==> src/rtl/i2c_pkg.sv <==
// Shared types and constants for the byte-oriented I2C master.
// Covers the state encoding, quarter-phase names and bit-counter width.
package i2c_pkg;

    typedef enum logic [3:0] {
        ST_IDLE,
        ST_START,
        ST_ADDR,
        ST_AACK,
        ST_WR,
        ST_WACK,
        ST_RD,
        ST_RNACK,
        ST_STOP
    } state_t;

    localparam logic [1:0] Q0 = 2'd0;
    localparam logic [1:0] Q1 = 2'd1;
    localparam logic [1:0] Q2 = 2'd2;
    localparam logic [1:0] Q3 = 2'd3;

    localparam logic I2C_NACK = 1'b1;

    localparam int BIT_W = 4;

endpackage

==> src/rtl/i2c_qtick.sv <==
// Quarter-SCL-period tick generator with synchronous clear and clock-stretch hold.
// qtick pulses for one cycle every CLK_DIV enabled, un-held cycles.
module i2c_qtick #(
    parameter int CLK_DIV = 125
) (
    input  logic clk,
    input  logic reset,
    input  logic clear,
    input  logic en,
    input  logic hold,
    output logic qtick
);

    localparam int CW = $clog2(CLK_DIV);
    localparam logic [CW-1:0] LAST = CW'(CLK_DIV - 1);

    logic [CW-1:0] cnt;

    // Holding at zero means a stretched quarter restarts its full length once SCL is seen high
    always_ff @(posedge clk) begin
        if (reset || clear || !en || hold) begin
            cnt <= '0;
        end else if (cnt == LAST) begin
            cnt <= '0;
        end else begin
            cnt <= cnt + CW'(1);
        end
    end

    assign qtick = en && !hold && (cnt == LAST);

endmodule

==> src/rtl/i2c_master_byte.sv <==
// Single-master I2C controller: START, address+R/W, one data byte (write, or read+NACK), STOP.
// SCL/SDA are open-drain drives (0 = pull low) taken directly from flops.
module i2c_master_byte
    import i2c_pkg::*;
#(
    parameter int CLK_DIV = 125
) (
    input  logic       clk,
    input  logic       reset,
    input  logic       start,
    input  logic [6:0] addr,
    input  logic       rw,
    input  logic [7:0] wdata,
    input  logic       scl_i,
    input  logic       sda_i,
    output logic       scl_o,
    output logic       sda_o,
    output logic [7:0] rdata,
    output logic       busy,
    output logic       done,
    output logic       ack_err
);

    state_t           state;
    logic [1:0]       phase;
    logic [BIT_W-1:0] bitcnt;
    logic [7:0]       tx_sr;
    logic [7:0]       rx_sr;
    logic [7:0]       wdata_r;
    logic             rw_r;
    logic             sda_smp;
    logic             qtick;
    logic             accept;
    logic             hold;

    assign accept = (state == ST_IDLE) && start;
    // A responder stretches by holding SCL low while we have released it
    assign hold   = scl_o && !scl_i;

    i2c_qtick #(
        .CLK_DIV (CLK_DIV)
    ) u_qtick (
        .clk   (clk),
        .reset (reset),
        .clear (accept),
        .en    (busy),
        .hold  (hold),
        .qtick (qtick)
    );

    always_ff @(posedge clk) begin
        if (reset) begin
            state   <= ST_IDLE;
            phase   <= Q0;
            bitcnt  <= '0;
            scl_o   <= 1'b1;
            sda_o   <= 1'b1;
            busy    <= 1'b0;
            done    <= 1'b0;
            ack_err <= 1'b0;
            rdata   <= '0;
        end else begin
            done <= 1'b0;
            if (state == ST_IDLE) begin
                if (start) begin
                    tx_sr   <= {addr, rw};
                    wdata_r <= wdata;
                    rw_r    <= rw;
                    ack_err <= 1'b0;
                    busy    <= 1'b1;
                    state   <= ST_START;
                    phase   <= Q0;
                    bitcnt  <= '0;
                    scl_o   <= 1'b1;
                    sda_o   <= 1'b1;
                end
            end else if (qtick) begin
                case (state)
                    ST_START: begin
                        if (phase == Q0) begin
                            phase <= Q1;
                            sda_o <= 1'b0;
                        end else begin
                            state <= ST_ADDR;
                            phase <= Q0;
                            scl_o <= 1'b0;
                            sda_o <= tx_sr[7];
                        end
                    end
                    ST_STOP: begin
                        case (phase)
                            Q0: begin
                                phase <= Q1;
                                scl_o <= 1'b1;
                            end
                            Q1: begin
                                phase <= Q2;
                                sda_o <= 1'b1;
                            end
                            default: begin
                                state <= ST_IDLE;
                                phase <= Q0;
                                busy  <= 1'b0;
                                done  <= 1'b1;
                            end
                        endcase
                    end
                    default: begin
                        // Bit cell: SDA only moves on the Q3->Q0 boundary, while SCL is low
                        case (phase)
                            Q0: phase <= Q1;
                            Q1: begin
                                phase <= Q2;
                                scl_o <= 1'b1;
                            end
                            Q2: begin
                                phase   <= Q3;
                                sda_smp <= sda_i;
                                if (state == ST_RD) begin
                                    rx_sr <= {rx_sr[6:0], sda_i};
                                end
                            end
                            default: begin
                                phase <= Q0;
                                scl_o <= 1'b0;
                                case (state)
                                    ST_ADDR, ST_WR: begin
                                        tx_sr <= {tx_sr[6:0], 1'b0};
                                        if (bitcnt == BIT_W'(7)) begin
                                            state <= (state == ST_ADDR) ? ST_AACK : ST_WACK;
                                            sda_o <= 1'b1;
                                        end else begin
                                            bitcnt <= bitcnt + BIT_W'(1);
                                            sda_o  <= tx_sr[6];
                                        end
                                    end
                                    ST_AACK: begin
                                        bitcnt <= '0;
                                        if (sda_smp) begin
                                            ack_err <= 1'b1;
                                            state   <= ST_STOP;
                                            sda_o   <= 1'b0;
                                        end else if (rw_r) begin
                                            state <= ST_RD;
                                            sda_o <= 1'b1;
                                        end else begin
                                            state <= ST_WR;
                                            tx_sr <= wdata_r;
                                            sda_o <= wdata_r[7];
                                        end
                                    end
                                    ST_WACK: begin
                                        state <= ST_STOP;
                                        sda_o <= 1'b0;
                                        if (sda_smp) begin
                                            ack_err <= 1'b1;
                                        end
                                    end
                                    ST_RD: begin
                                        if (bitcnt == BIT_W'(7)) begin
                                            state <= ST_RNACK;
                                            sda_o <= I2C_NACK;
                                        end else begin
                                            bitcnt <= bitcnt + BIT_W'(1);
                                            sda_o  <= 1'b1;
                                        end
                                    end
                                    ST_RNACK: begin
                                        rdata <= rx_sr;
                                        state <= ST_STOP;
                                        sda_o <= 1'b0;
                                    end
                                    default: state <= ST_IDLE;
                                endcase
                            end
                        endcase
                    end
                endcase
            end
        end
    end

endmodule

==> config.mk <==
export PLATFORM = asap7
export DESIGN_NAME = i2c_master_byte
export DESIGN_NICKNAME = d
export VERILOG_FILES = /design/src/rtl/i2c_pkg.sv /design/src/rtl/i2c_qtick.sv /design/src/rtl/i2c_master_byte.sv
export SDC_FILE = /design/constraint.sdc
export NUM_CORES = 1
export LEC_CHECK = 0
export BUFFER_PORTS_ARGS = -buffer_cell BUFx2_ASAP7_75t_R
export CAP_MARGIN = 30
export CELL_PAD_IN_SITES_DETAIL_PLACEMENT = 1
export CELL_PAD_IN_SITES_GLOBAL_PLACEMENT = 2
export CORE_ASPECT_RATIO = 0.6
export CORE_UTILIZATION = 28
export CORNER = BC
export DETAILED_ROUTE_END_ITERATION = 10
export HOLD_SLACK_MARGIN = 15.0
export PLACE_DENSITY = 0.63
export SYNTH_ARGS = -nofsm -noshare
export SYNTH_HDL_FRONTEND = slang
export SYNTH_HIERARCHICAL = 1
export SYNTH_MINIMUM_KEEP_SIZE = 0
export SYNTH_SLANG_ARGS = --single-unit
==> constraint.sdc <==
# times in ps, capacitances in fF
create_clock -name clk -period 230 [get_ports clk]
set_clock_uncertainty 5 [all_clocks]
set_input_delay 11.5 -clock clk [delete_from_list [all_inputs] [get_ports clk]]
set_output_delay 11.5 -clock clk [all_outputs]
set_load 10 [all_outputs]
==> asap7_excerpts/config.mk <==
# From asap7/config.mk (excerpt)
# The design's config.mk overrides what is set with ?=.
export DONT_USE_CELLS          = *x1p*_ASAP7* *xp*_ASAP7*
export DONT_USE_CELLS          += SDF* ICG*
export MIN_ROUTING_LAYER       ?= M2
export MIN_CLK_ROUTING_LAYER   ?= M4
export MAX_ROUTING_LAYER       ?= M7
==> asap7_excerpts/tech.lef <==
# From asap7/lef/asap7_tech_1x_201209.lef (excerpt)
LAYER M2
  TYPE ROUTING ;
  DIRECTION HORIZONTAL ;
  WIDTH 0.018 ;
  PITCH 0.045 0.036 ;
END M2
LAYER M3
  TYPE ROUTING ;
  DIRECTION VERTICAL ;
  PITCH 0.036 ;
  WIDTH 0.018 ;
END M3
LAYER M4
  TYPE ROUTING ;
  DIRECTION HORIZONTAL ;
  PITCH 0.048 ;
  WIDTH 0.024 ;
END M4
LAYER M5
  TYPE ROUTING ;
  DIRECTION VERTICAL ;
  PITCH 0.048 ;
  WIDTH 0.024 ;
END M5
LAYER M6
  TYPE ROUTING ;
  DIRECTION HORIZONTAL ;
  PITCH 0.064 ;
  WIDTH 0.032 ;
END M6
LAYER M7
  TYPE ROUTING ;
  DIRECTION VERTICAL ;
  PITCH 0.064 ;
  WIDTH 0.032 ;
  TYPE ROUTING ;
  DIRECTION VERTICAL ;
END M7
# From asap7/lef/asap7sc7p5t_28_R_1x_220121a.lef (excerpt)
SITE asap7sc7p5t
  CLASS CORE ;
  SIZE 0.054 BY 0.270 ;
END asap7sc7p5t
==> asap7_excerpts/setRC.tcl <==
# From asap7/setRC.tcl (excerpt)
# Resistance in kohm and capacitance in fF, per um of wire. Final timing uses extracted values instead.
set_layer_rc -layer M2 -resistance 4.62311E-02 -capacitance 1.84542E-01
set_layer_rc -layer M3 -resistance 3.63251E-02 -capacitance 1.53955E-01
set_layer_rc -layer M4 -resistance 2.03083E-02 -capacitance 1.89434E-01
set_layer_rc -layer M5 -resistance 1.93005E-02 -capacitance 1.71593E-01
set_layer_rc -layer M6 -resistance 1.18619E-02 -capacitance 1.76146E-01
set_layer_rc -layer M7 -resistance 1.25311E-02 -capacitance 1.47030E-01
set_wire_rc -signal -resistance 3.23151E-02 -capacitance 1.73323E-01
set_wire_rc -clock -resistance 5.13971E-02 -capacitance 1.44549E-01
==> asap7_excerpts/cells.lib <==
/* Parts of the Liberty data used for synthesis and timing (excerpt, values as in the source). It
   holds, for a selection of cell families, the type with the most total area after synthesis of the
   first run. It also covers part of the worst setup path after synthesis of the first run. Delay
   tables are given for some arcs of that path, cut to the rows and columns near its slews and
   loads. Of an arc's conditions, only those that set its delay on the path are kept. All files have
   the units and conditions of the first. Other cells, attributes and tables are omitted. */
/* asap7/lib/NLDM/asap7sc7p5t_AO_RVT_FF_nldm_211120.lib.gz */
library (asap7sc7p5t_AO_RVT_FF_nldm_211120) {
  delay_model : table_lookup;
  capacitive_load_unit (1,ff);
  leakage_power_unit : "1pW";
  time_unit : "1ps";
  voltage_unit : "1V";
  input_threshold_pct_fall : 50;
  input_threshold_pct_rise : 50;
  nom_temperature : 0;
  nom_voltage : 0.77;
  output_threshold_pct_fall : 50;
  output_threshold_pct_rise : 50;
  slew_lower_threshold_pct_fall : 10;
  slew_lower_threshold_pct_rise : 10;
  slew_upper_threshold_pct_fall : 90;
  slew_upper_threshold_pct_rise : 90;
  operating_conditions (PVT_0P77V_0C) {
    process : 1;
    temperature : 0;
    voltage : 0.77;
  }
  cell (AOI21x1_ASAP7_75t_R) {
    area : 0.11664;
    leakage_power () {
      value : 80.7926;
    }
    pin (Y) {
      direction : output;
      function : "(!A1 * !B) + (!A2 * !B)";
    }
    pin (A1) {
      direction : input;
      capacitance : 1.23979;
    }
    pin (A2) {
      direction : input;
      capacitance : 1.08977;
    }
    pin (B) {
      direction : input;
      capacitance : 1.24162;
    }
  }
}
/* asap7/lib/NLDM/asap7sc7p5t_INVBUF_RVT_FF_nldm_220122.lib.gz */
library (asap7sc7p5t_INVBUF_RVT_FF_nldm_211120) {
  lu_table_template (delay_template_7x7_x1) {
    variable_1 : input_net_transition;
    variable_2 : total_output_net_capacitance;
  }
  cell (INVx1_ASAP7_75t_R) {
    area : 0.04374;
    pin (Y) {
      direction : output;
      function : "!A";
      timing () {
        related_pin : "A";
        timing_sense : negative_unate;
        timing_type : combinational;
        cell_fall (delay_template_7x7_x1) {
          index_1 ("5, 10, 20, 40");
          index_2 ("1.44, 2.88, 5.76");
          values ( \
            "6.37879, 9.72935, 16.3992", \
            "7.93671, 11.3697, 17.9746", \
            "10.1602, 14.3589, 21.2492", \
            "13.0167, 18.6943, 27.2499" \
          );
        }
      }
    }
    pin (A) {
      direction : input;
      capacitance : 0.683716;
    }
  }
}
/* asap7/lib/NLDM/asap7sc7p5t_OA_RVT_FF_nldm_211120.lib.gz */
library (asap7sc7p5t_OA_RVT_FF_nldm_211120) {
  lu_table_template (delay_template_7x7_x1) {
    variable_1 : input_net_transition;
    variable_2 : total_output_net_capacitance;
  }
  cell (OA211x2_ASAP7_75t_R) {
    area : 0.11664;
    leakage_power () {
      value : 109.87;
    }
    pin (Y) {
      direction : output;
      function : "(A1 * B * C) + (A2 * B * C)";
      timing () {
        related_pin : "B";
        timing_sense : positive_unate;
        timing_type : combinational;
        when : "(A1 * A2 * C)";
        cell_fall (delay_template_7x7_x1) {
          index_1 ("5, 10");
          index_2 ("1.44, 2.88");
          values ( \
            "25.5709, 28.4498", \
            "27.1545, 30.0301" \
          );
        }
      }
    }
    pin (A1) {
      direction : input;
      capacitance : 0.541166;
    }
    pin (A2) {
      direction : input;
      capacitance : 0.570419;
    }
    pin (B) {
      direction : input;
      capacitance : 0.437017;
    }
    pin (C) {
      direction : input;
      capacitance : 0.447261;
    }
  }
}
/* asap7/lib/NLDM/asap7sc7p5t_SIMPLE_RVT_FF_nldm_211120.lib.gz */
library (asap7sc7p5t_SIMPLE_RVT_FF_nldm_250407) {
  lu_table_template (delay_template_7x7) {
    variable_1 : input_net_transition;
    variable_2 : total_output_net_capacitance;
  }
  cell (AND4x1_ASAP7_75t_R) {
    area : 0.10206;
    cell_leakage_power : 60.849;
    leakage_power () {
      value : 60.849;
    }
    pin (Y) {
      direction : output;
      function : "(A * B * C * D)";
    }
    pin (A) {
      direction : input;
      capacitance : 0.65759;
    }
    pin (B) {
      direction : input;
      capacitance : 0.613859;
    }
    pin (C) {
      direction : input;
      capacitance : 0.612111;
    }
    pin (D) {
      direction : input;
      capacitance : 0.630056;
    }
  }
  cell (NAND2x1_ASAP7_75t_R) {
    area : 0.08748;
    cell_leakage_power : 73.0228;
    leakage_power () {
      value : 73.0228;
    }
    pin (Y) {
      direction : output;
      function : "(!A) + (!B)";
      timing () {
        related_pin : "B";
        timing_sense : negative_unate;
        timing_type : combinational;
        cell_fall (delay_template_7x7) {
          index_1 ("10, 20, 40");
          index_2 ("0.72, 1.44");
          values ( \
            "6.2146, 8.04685", \
            "7.52647, 9.95867", \
            "9.01385, 12.2779" \
          );
        }
      }
    }
    pin (A) {
      direction : input;
      capacitance : 1.07898;
    }
    pin (B) {
      direction : input;
      capacitance : 1.08055;
    }
  }
  cell (NOR2x1_ASAP7_75t_R) {
    area : 0.08748;
    pin (Y) {
      direction : output;
      function : "(!A * !B)";
      timing () {
        related_pin : "B";
        timing_sense : negative_unate;
        timing_type : combinational;
        cell_rise (delay_template_7x7) {
          index_1 ("10, 20, 40");
          index_2 ("0.72, 1.44, 2.88, 5.76, 11.52, 23.04");
          values ( \
            "7.35075, 9.4301, 13.2457, 20.7021, 35.4657, 64.9064", \
            "9.11875, 11.9025, 16.3684, 23.8618, 38.6546, 68.128", \
            "11.4874, 15.1058, 20.9371, 30.0901, 45.1159, 74.5354" \
          );
        }
      }
    }
    pin (A) {
      direction : input;
      capacitance : 1.08944;
    }
    pin (B) {
      direction : input;
      capacitance : 1.10419;
    }
  }
  cell (OR4x1_ASAP7_75t_R) {
    area : 0.10206;
    pin (Y) {
      direction : output;
      function : "(A) + (B) + (C) + (D)";
      timing () {
        related_pin : "D";
        timing_sense : positive_unate;
        timing_type : combinational;
        cell_fall (delay_template_7x7) {
          index_1 ("5, 10, 20");
          index_2 ("0.72, 1.44, 2.88");
          values ( \
            "25.4774, 28.3551, 33.0621", \
            "26.2724, 29.148, 33.85", \
            "27.7786, 30.6621, 35.3639" \
          );
        }
      }
    }
    pin (A) {
      direction : input;
      capacitance : 0.65693;
    }
    pin (B) {
      direction : input;
      capacitance : 0.613645;
    }
    pin (C) {
      direction : input;
      capacitance : 0.612334;
    }
    pin (D) {
      direction : input;
      capacitance : 0.630443;
    }
  }
}
/* asap7/lib/NLDM/asap7sc7p5t_SEQ_RVT_FF_nldm_220123.lib */
library (asap7sc7p5t_SEQ_RVT_FF_nldm_220123) {
  lu_table_template (delay_template_7x7) {
    variable_1 : input_net_transition;
    variable_2 : total_output_net_capacitance;
  }
  cell (DFFHQNx1_ASAP7_75t_R) {
    area : 0.2916;
    leakage_power () {
      value : 150.698;
    }
    pin (QN) {
      direction : output;
      function : "IQN";
      timing () {
        related_pin : "CLK";
        timing_sense : non_unate;
        timing_type : rising_edge;
        cell_fall (delay_template_7x7) {
          index_1 ("5, 10");
          index_2 ("1.44, 2.88, 5.76");
          values ( \
            "35.789, 41.5655, 50.4255", \
            "37.3171, 43.095, 51.954" \
          );
        }
      }
    }
    pin (CLK) {
      direction : input;
      capacitance : 0.52201;
    }
    pin (D) {
      direction : input;
      capacitance : 0.62135;
    }
    ff (IQN,IQNN) {
      clocked_on : "CLK";
      next_state : "!D";
    }
  }
}
## Word level (Yosys, flattened, before mapping)

Cells that the tools add are included.

| storage, ports and cells | value |
|---|---|
| input bits | 21 |
| register bits | 56 |
| word-level logic and storage cells | 155 |
| output and inout bits | 13 |

| cells by class | value |
|---|---|
| equal/unequal tests | 27 |
| add/sub/neg operators | 2 |
| reductions and logical operators | 41 |
| bitwise gates (word level) | 6 |
| multiplexer cells | 64 |

Operators with widths:

| operator | number |
|---|---|
| 4-bit 2-to-1 mux | 15 |
| 8-bit 2-to-1 mux | 7 |
| 1-bit 2-to-1 mux | 26 |
| 3-bit inequality test (second input constant) | 7 |
| 4-bit by 3-bit == test with 1-bit output (second input constant) | 5 |
| 5-bit AND reduction | 4 |
| 6-bit AND reduction | 3 |
| 4-bit one-hot mux with 2 select lines | 2 |
| 4-bit one-hot mux with 4 select lines | 1 |
| 8-bit one-hot mux with 2 select lines | 1 |
| 2-bit OR reduction | 7 |
| 4-bit by 2-bit == test with 1-bit output (second input constant) | 2 |
| 2-bit 2-to-1 mux | 4 |
| 4-bit by 1-bit inequality test with 1-bit output (second input constant) | 2 |
| 2-bit one-hot mux with 2 select lines | 2 |
| 8-bit AND reduction | 1 |
| 2-bit nonzero test | 4 |
| 7-bit by 1-bit adder with 7-bit output (second input constant) | 1 |
| 7-bit == test (second input constant) | 1 |
| 7-bit AND reduction | 1 |
| 7-bit nonzero test | 1 |
| 2-bit by 1-bit inequality test with 1-bit output (second input constant) | 3 |
| 1-bit inverter | 6 |
| 1-bit one-hot mux with 2 select lines | 3 |
| 22 further kinds | 31 |

## Logic depth before layout (Yosys ltp)

Gate-level depths: netlist of the first run.

| logic depth | value |
|---|---|
| depth after elaboration | 8 |
| mapped depth | 11 |
| mapped depth without buffers | 9 |

## By module

The synthesis of the first run kept the hierarchy.

Modules (own cells, without submodules):

| module | cells each | seq. area each (µm²) | instances | area each (µm²) |
|---|---|---|---|---|
| i2c_master_byte | 306 | 14.288 | 1 | 38.622 |
| i2c_qtick | 38 | 2.041 | 1 | 5.161 |

## Worst setup path before layout of the first run

No wires, ideal clock.

| timing | value |
|---|---|
| path kind | register -> register |
| start point | register u_qtick.cnt[5] |
| end point | register rdata[1] |
| data arrival time | 234.3 ps |
| data required time | 214.9 ps |
| path buffers | 1 |
| setup slack | -19.4 ps |
| stages on the path, launching flop included | 10 |
| library setup time | 10.1 ps |
| clock period less this slack | 249.4 ps |
| cells stage by stage | DFFHQNx1 -> OR2x2 -> OR4x1 -> NOR2x1 -> INVx1 -> OR4x1 -> NOR2x1 -> BUFx3 -> NAND2x1 -> OA211x2 |

| on the way | value |
|---|---|
| cells in the longest elaborated chain, start to end | 3 |

RTL lines:

| what | line | source |
|---|---|---|
| start, declared | i2c_qtick.sv:17 | `logic [CW-1:0] cnt;` |
| start signal, assigned | i2c_qtick.sv:26 | `cnt <= cnt + CW'(1);` |
| 7-bit == test | i2c_qtick.sv:30 | `assign qtick = en && !hold && (cnt == LAST);` |
| 1-bit logical AND | i2c_qtick.sv:30 |  |
| named net qtick | i2c_master_byte.sv:32 | `logic qtick;` |
| 5-bit AND reduction (no source line) | n/a |  |
| end signal, assigned | i2c_master_byte.sv:169 | `rdata <= rx_sr;` |
| end, declared | i2c_master_byte.sv:18 | `output logic [7:0] rdata,` |

The timed path passes the listed nets, and every way through them passes these cells.
A chain may end at the register's enable or synchronous reset.

## Final worst setup path of the first run

| timing | value |
|---|---|
| start point | register u_qtick.cnt[2] |
| end point | register ack_err |

| on the way | value |
|---|---|
| cells in the longest elaborated chain, start to end | 4 |

RTL lines:

| what | line | source |
|---|---|---|
| 7-bit == test | i2c_qtick.sv:30 |  |
| 1-bit logical AND | i2c_qtick.sv:30 |  |
| named net qtick | i2c_master_byte.sv:32 |  |
| 2-bit nonzero test (no source line) | n/a |  |
| 6-bit AND reduction (no source line) | n/a |  |
| end signal, assigned | i2c_master_byte.sv:60 | `ack_err <= 1'b0;` |
| end signal, assigned | i2c_master_byte.sv:69 | `ack_err <= 1'b0;` |
| end signal, assigned | i2c_master_byte.sv:140 | `ack_err <= 1'b1;` |
| end, declared | i2c_master_byte.sv:21 | `output logic ack_err` |

The timed path passes the listed nets, and every way through them passes these cells.

## The excerpt's cells in the synthesized netlist of the first run

Instances and area:

| library cell | number | area (µm²) |
|---|---|---|
| DFFHQNx1 | 56 | 16.330 |
| NAND2x1 | 31 | 2.712 |
| AND4x1 | 21 | 2.143 |
| AOI21x1 | 17 | 1.983 |
| OA211x2 | 16 | 1.866 |
| NOR2x1 | 21 | 1.837 |
| INVx1 | 32 | 1.400 |
| OR4x1 | 5 | 0.510 |
| other types (27) | 145 | 15.003 |
| all cells | 344 | 43.784 |

## Worst setup path after synthesis of the first run, arc by arc

No wires, ideal clock.

| launch | value |
|---|---|
| path kind | register -> register |
| launch clock arrival | 0.0 ps |

Arcs:

| library cell | arc | transitions | slew at the input (ps) | load (fF) | arc delay (ps) | output arrival (ps) |
|---|---|---|---|---|---|---|
| DFFHQNx1 | CLK->QN | rise->fall | 0.0 | 2.70 | 39.3 | 39.3 |
| OR2x2 | B->Y | fall->fall | 23.8 | 3.16 | 24.5 | 63.8 |
| OR4x1 | B->Y | fall->fall | 12.5 | 4.33 | 36.8 | 100.6 |
| NOR2x1 | B->Y | fall->rise | 27.5 | 1.25 | 12.3 | 112.9 |
| INVx1 | A->Y | rise->fall | 15.8 | 2.25 | 11.4 | 124.3 |
| OR4x1 | D->Y | fall->fall | 14.6 | 1.10 | 28.5 | 152.8 |
| NOR2x1 | B->Y | fall->rise | 12.0 | 7.17 | 24.9 | 177.7 |
| BUFx3 | A->Y | rise->rise | 44.8 | 6.72 | 25.5 | 203.2 |
| NAND2x1 | B->Y | rise->fall | 17.4 | 0.43 | 6.3 | 209.5 |
| OA211x2 | B->Y | fall->fall | 7.7 | 0.62 | 24.8 | 234.3 |

| at the end point | value |
|---|---|
| data arrival time | 234.3 ps |
| data required time | 214.9 ps |
| setup slack | -19.4 ps |

==> results of run 1 <==
cell families (layout without fill, tap and decap cells):
logic type / after synthesis / after routing
simple gates: 139 / 139
compound gates: 91 / 91
flops: 56 / 56
xor+xnor: 4 / 4
buf+inv: 54 / 164
sequential cells by signal, summed over array words and instances, names as in the netlist, 2 cells and up:
name,cells
u_qtick/cnt,7
phase,2
bitcnt,4
wdata_r,8
rdata,8
tx_sr,8
rx_sr,8
state,4
final timing paths:
check / from / end
worst max-delay path: u_qtick/cnt[2] / ack_err
worst min-delay path: addr[2] / tx_sr[3]
worst max register to register: u_qtick/cnt[2] / ack_err
worst min register to register: tx_sr[1] / tx_sr[1]
where the power goes:
group          leakage [nW]  switching [mW]  internal, mW
clock network         0.598           0.125        0.0694
logic                  27.1           0.382         0.321
registers              8.52          0.0630         0.499
total                  36.3           0.570         0.890
metrics by stage:
| stage | setup TNS (ps) | util |
|---|---|---|
| 4_1_cts | 0 | 0.357 |
| 3_3_place_gp | 0 | 0.322 |
| 5_1_grt | 0 | 0.360 |
| 3_5_place_dp | -25.9 | 0.322 |
| 2_1_floorplan | -180 | - |
| 6_report | 0 | 0.360 |
area by class of cell:
class / count / share of cell area
tap: 70 / 0.0373
timing repair buffer: 124 / 0.176
sequential: 56 / 0.298
clock inverter: 2 / 0.00320
inverter: 32 / 0.0258
clock buffer: 6 / 0.0115
multi-input combinational: 234 / 0.448
critical path: cells and delay by family, from the launching register on:
| family | cells | cell delay, ps |
|---|---|---|
| buf+inv | 2 | 29 |
| compound gates | 2 | 32 |
| flops | 1 | 40 |
| simple gates | 5 | 105 |
cell usage after synthesis (all sizes together) (2+ instances only):
| cell type | number |
|---|---|
| AND3 | 12 |
| DFFHQN | 56 |
| AO32 | 3 |
| INV | 32 |
| OR5 | 3 |
| OAI21 | 5 |
| AOI211 | 3 |
| AND2 | 19 |
| BUF | 22 |
| OR3 | 14 |
| OA21 | 11 |
| NOR2 | 21 |
| NOR3 | 2 |
| OR2 | 6 |
| AOI21 | 17 |
| OR4 | 6 |
| AND4 | 22 |
| AO221 | 8 |
| AO21 | 22 |
| XOR2 | 3 |
| OA31 | 2 |
| AND5 | 2 |
| AOI22 | 2 |
| OA211 | 16 |
| NAND2 | 31 |
metal layers:
metal / vias to the layer above / track usage
M1: 1435 / -
M2: 1922 / 0.174
M3: 182 / 0.100
M4: 37 / 0.0205
M5: 0 / 0.0145
M6: 0 / 0
M7: - / 0
repair_timing:
action                                  in CTS  in global routing
resized for setup                            1                  2
endpoints found under the hold margin       37                  1
endpoints found under the setup margin       8                 12
setup buffers                                0                  3
pin swaps                                    0                  5
hold buffers                                61                  1
==> results.cfg, run 1 <==
[outcome]
outcome = finished, final reports clean

[finish]
seqCellArea_um2 = 16.3
n_antenna_cell = 0
final_common_cell = BUFx2
finalInstanceArea_um2 = 54.7
final_cell_mix = BUFx2 (94), DFFHQNx1 (56), INVx1 (31)
fin_cells = 524
synthToLayoutAreaGrowth_pct = 25.0
fillCellCount = 914
fin_nets = 474
multiInputGateArea_um2 = 24.5
drive_above_1_share = 0.436

[grt]
grt_usage = 0.0628
grt_pass1_wl_um = 1690
grt_overflow = 0
grt_pass1_vias = 3443
grt_start_max_net_pins = 22

[detailed_routing]
wl_per_cell_um = 2.03
top_layer_used = M5
vias = 3576
drt_iter0_drc = 70
ant_nets = 0
viasPerCell = 6.82
m2_length_um = 520
drt-total-wl_um = 1060
wl_m4_um = 92
drc_errors = 0
m3_wirelength_um = 418
drt_first_pass_iters = 4

[critical_path]
worst_setup_path_end_kind = register
crit_type = reg2reg
crit_fanout = 13
worst_setup_path_start_kind = register
cpPeakStageDelay_ps = 40
worst_ep_arrival_time_ps = 254
worst-r2r-cell-count = 9
crit_required_ps = 263
cp_slowest_cell = DFFHQNx1
cp_cell_sequence = OR2x2 > OR4x1 > NOR2x1 > INVx2 > OR2x6 > AOI22x1 > BUFx6f > AND3x1 > OA211x2
rrSetupSlack_ps = 9

[synth]
async_reset_ff_frac = 0
synth_seq_area_share = 0.373
syn-num-nets = 365
yosys.area_share.xor_xnor = 0.0147
synth_compound_area_frac = 0.240
ys.flop_type = DFFHQNx1
synth-seq-cells = 56
synthAdderAreaFrac = 0
synth_comb_area_leader = simple AND/OR/NAND/NOR gates
syn_area_per_cell_um2 = 0.127
yosysWarnings = 33
netlist.area_leader.share = 0.373
yosysTopAreaCell = DFFHQNx1
syn_inst = 344
synth_simple_gate_area_share = 0.297
netlist-cell-type-count = 35
syn_area_um2 = 43.8
synth_area_leaders = DFFHQNx1 (37%), NAND2x1 (6.2%), AND4x1 (4.9%)

[place]
gp_congestion = 0.560
hpwl_um = 773
dp_cells = 452
pre_cts_ws_ps = -3.70
portBuffers = 33
place_area_um2 = 49.0

[run]
drv_cap = 0

[power]
power_mw = 1.46
peakVddDrop_uv = 6890
leakagePower_nw = 36.3
powerDensity_mw_per_mm2 = 26700

[timing]
final_max_slew_viol_count = 0
holdWs_ps = 16.3
setup_violations = 0
setup_slack_ps = 8.70
min_period_ps = 221
hold_viol = 0
rsz0062_at_grt = false
period_share = 0.962
worst_slew_pin_slew_ps = 69.3
fmax_ghz = 4.52
max_slew_margin = 0.783

[floorplanning]
core-area_um2 = 152
dieArea_um2 = 212
num_rows = 35
die_y_um = 11.7
initial_core_util = 0.288
dieWidth_um = 18.1
num_io_pins = 34

[min_path]
hp-class = in2reg
holdPathStages = 6

[clocking]
cts_buffers = 5
cts.sinks = 56
root_buffer = BUFx4
insertion_delay_ps = 46
cts_buffer_depth = 2
htreeDepth = 2
path_clk_slew_ps = 24
cts_tree = built
No activity file was read; power rests on OpenSTA's default activity.
==> run 2, diff against run 1 <==
CORE_UTILIZATION = 35   (was 28)
PLACE_DENSITY = 0.75   (was 0.63)
==> results.cfg, run 2 (same netlist as run 1, synthesis figures left out) <==
[timing]
worst_slew_pin_slew_ps = 70.8
min_period_ps = 225
max_slew_margin = 0.779
setup_violations = 0
hold_viol = 0
holdWs_ps = 16.0
period_share = 0.979
fmax_ghz = 4.44
final_max_slew_viol_count = 0

[run]
drv_cap = 0

[finish]
fillCellCount = 819
n_antenna_cell = 0
final_common_cell = BUFx2
synthToLayoutAreaGrowth_pct = 26.9
fin_nets = 479
drive_above_1_share = 0.440
final_cell_mix = BUFx2 (96), DFFHQNx1 (56), INVx1 (31)

[floorplanning]
num_io_pins = 34
num_rows = 31
initial_core_util = 0.364
die_y_um = 10.7
dieWidth_um = 16.4
dieArea_um2 = 175
core-area_um2 = 120

[clocking]
htreeDepth = 2
path_clk_slew_ps = 25
root_buffer = BUFx4
cts.sinks = 56
cts_buffers = 5
cts_tree = built
cts_buffer_depth = 2
insertion_delay_ps = 47

[detailed_routing]
vias = 3592
drt-total-wl_um = 1100
viasPerCell = 6.89
drt_iter0_drc = 110
ant_nets = 0
wl_per_cell_um = 2.12
drt_first_pass_iters = 4
drc_errors = 0

[critical_path]
crit_top_cell = OR2x2
cp_slowest_cell = DFFHQNx1
crit_type = reg2reg
crit_fanout = 7
regToRegEndpoint = ack_err
cpPeakStageDelay_ps = 41
cp_cell_sequence = OR2x2 > OR4x1 > NOR2x1 > INVx2 > OR2x2 > AOI22x1 > BUFx3 > AND3x1 > OA211x2
worst_ep_arrival_time_ps = 259
rrSetupSlack_ps = 5
reg2reg_from = u_qtick/cnt[4]
worst-r2r-cell-count = 9
worst_setup_path_end_kind = register
worst_setup_path_start_kind = register
crit_required_ps = 264

[min_path]
min_to = tx_sr[2]
holdPathStages = 6
min_from = addr[1]
hp-class = in2reg

[place]
gp_congestion = 0.598
hpwl_um = 819
portBuffers = 33

[power]
peakVddDrop_uv = 6180
leakagePower_nw = 37.1
powerDensity_mw_per_mm2 = 28300
power_mw = 1.57

[outcome]
outcome = finished, final reports clean

[grt]
grt_pass1_wl_um = 1760
grt_overflow = 0
grt_usage = 0.0799
grt_start_max_net_pins = 19
grt_pass1_vias = 3417
run 2: report_power, final:
group          switching (mW)  internal (mW)
combinational           0.380          0.343
clock                   0.130          0.144
sequential             0.0730          0.499
total                   0.583          0.987
run 2: critical path: cells and delay by family (launching register included):
kind / cells / cell delay (ps)
AND/OR/NAND/NOR: 5 / 106
flip-flops: 1 / 41
AO/OA/AOI/OAI: 2 / 36
buffers and inverters: 2 / 28
run 2: how the worst max path moves through the flow:
stage	start	to	slack [ps]	cells past startpoint
after CTS	u_qtick/cnt[4]	rx_sr[0]	4	9
after floorplan	u_qtick/cnt[4]	rx_sr[0]	-17	9
final	u_qtick/cnt[4]	ack_err	5	9
after detailed placement	u_qtick/cnt[4]	tx_sr[0]	0.9	9
after global routing	u_qtick/cnt[4]	ack_err	-0.1	9
after global placement	u_qtick/cnt[4]	tx_sr[3]	4	9
run 2: metrics by stage:
| step | TNS (ps) | area (um^2) | setup WS (ps) | instances | utilization |
|---|---|---|---|---|---|
| 2_1_floorplan | -180 | 44.0 | -17.1 | 344 | - |
| 3_3_place_gp | 0 | 49.3 | 3.71 | 449 | 0.410 |
| 3_5_place_dp | 0 | 49.3 | 0.939 | 449 | 0.410 |
| 4_1_cts | 0 | 55.5 | 3.64 | 520 | 0.462 |
| 5_1_grt | -0.108 | 55.6 | -0.108 | 521 | 0.462 |
| 6_report | 0 | 55.6 | 4.78 | 521 | 0.462 |
run 2: repair_timing:
action                                  in CTS  in global routing
endpoints found under the setup margin       8                  2
hold buffers                                63                  0
endpoints found under the hold margin       34                  0
gates resized for setup                      1                  0
setup buffers                                0                  1
gates cloned                                 0                  0
pin swaps                                    0                  1
run 2: layout make-up:
type                       count  area, um^2  share of cell area
multi-input combinational    234        24.3               0.438
sequential                    56        16.3               0.294
timing repair buffer         129        10.2               0.183
tap                           62        1.81              0.0325
inverter                      32        1.41              0.0254
clock buffer                   7        1.18              0.0212
clock inverter                 1       0.321             0.00577
run 2: metal layers:
| metal | wire length, um | vias to the layer above | track usage | share of wire |
|---|---|---|---|---|
| M7 | 0 | - | 0 | 0 |
| M6 | 0 | 0 | 0 | 0 |
| M5 | 20 | 0 | 0.0143 | 0.018 |
| M4 | 107 | 26 | 0.0279 | 0.097 |
| M3 | 431 | 202 | 0.126 | 0.39 |
| M2 | 545 | 1919 | 0.224 | 0.49 |
| M1 | - | 1445 | - | - |
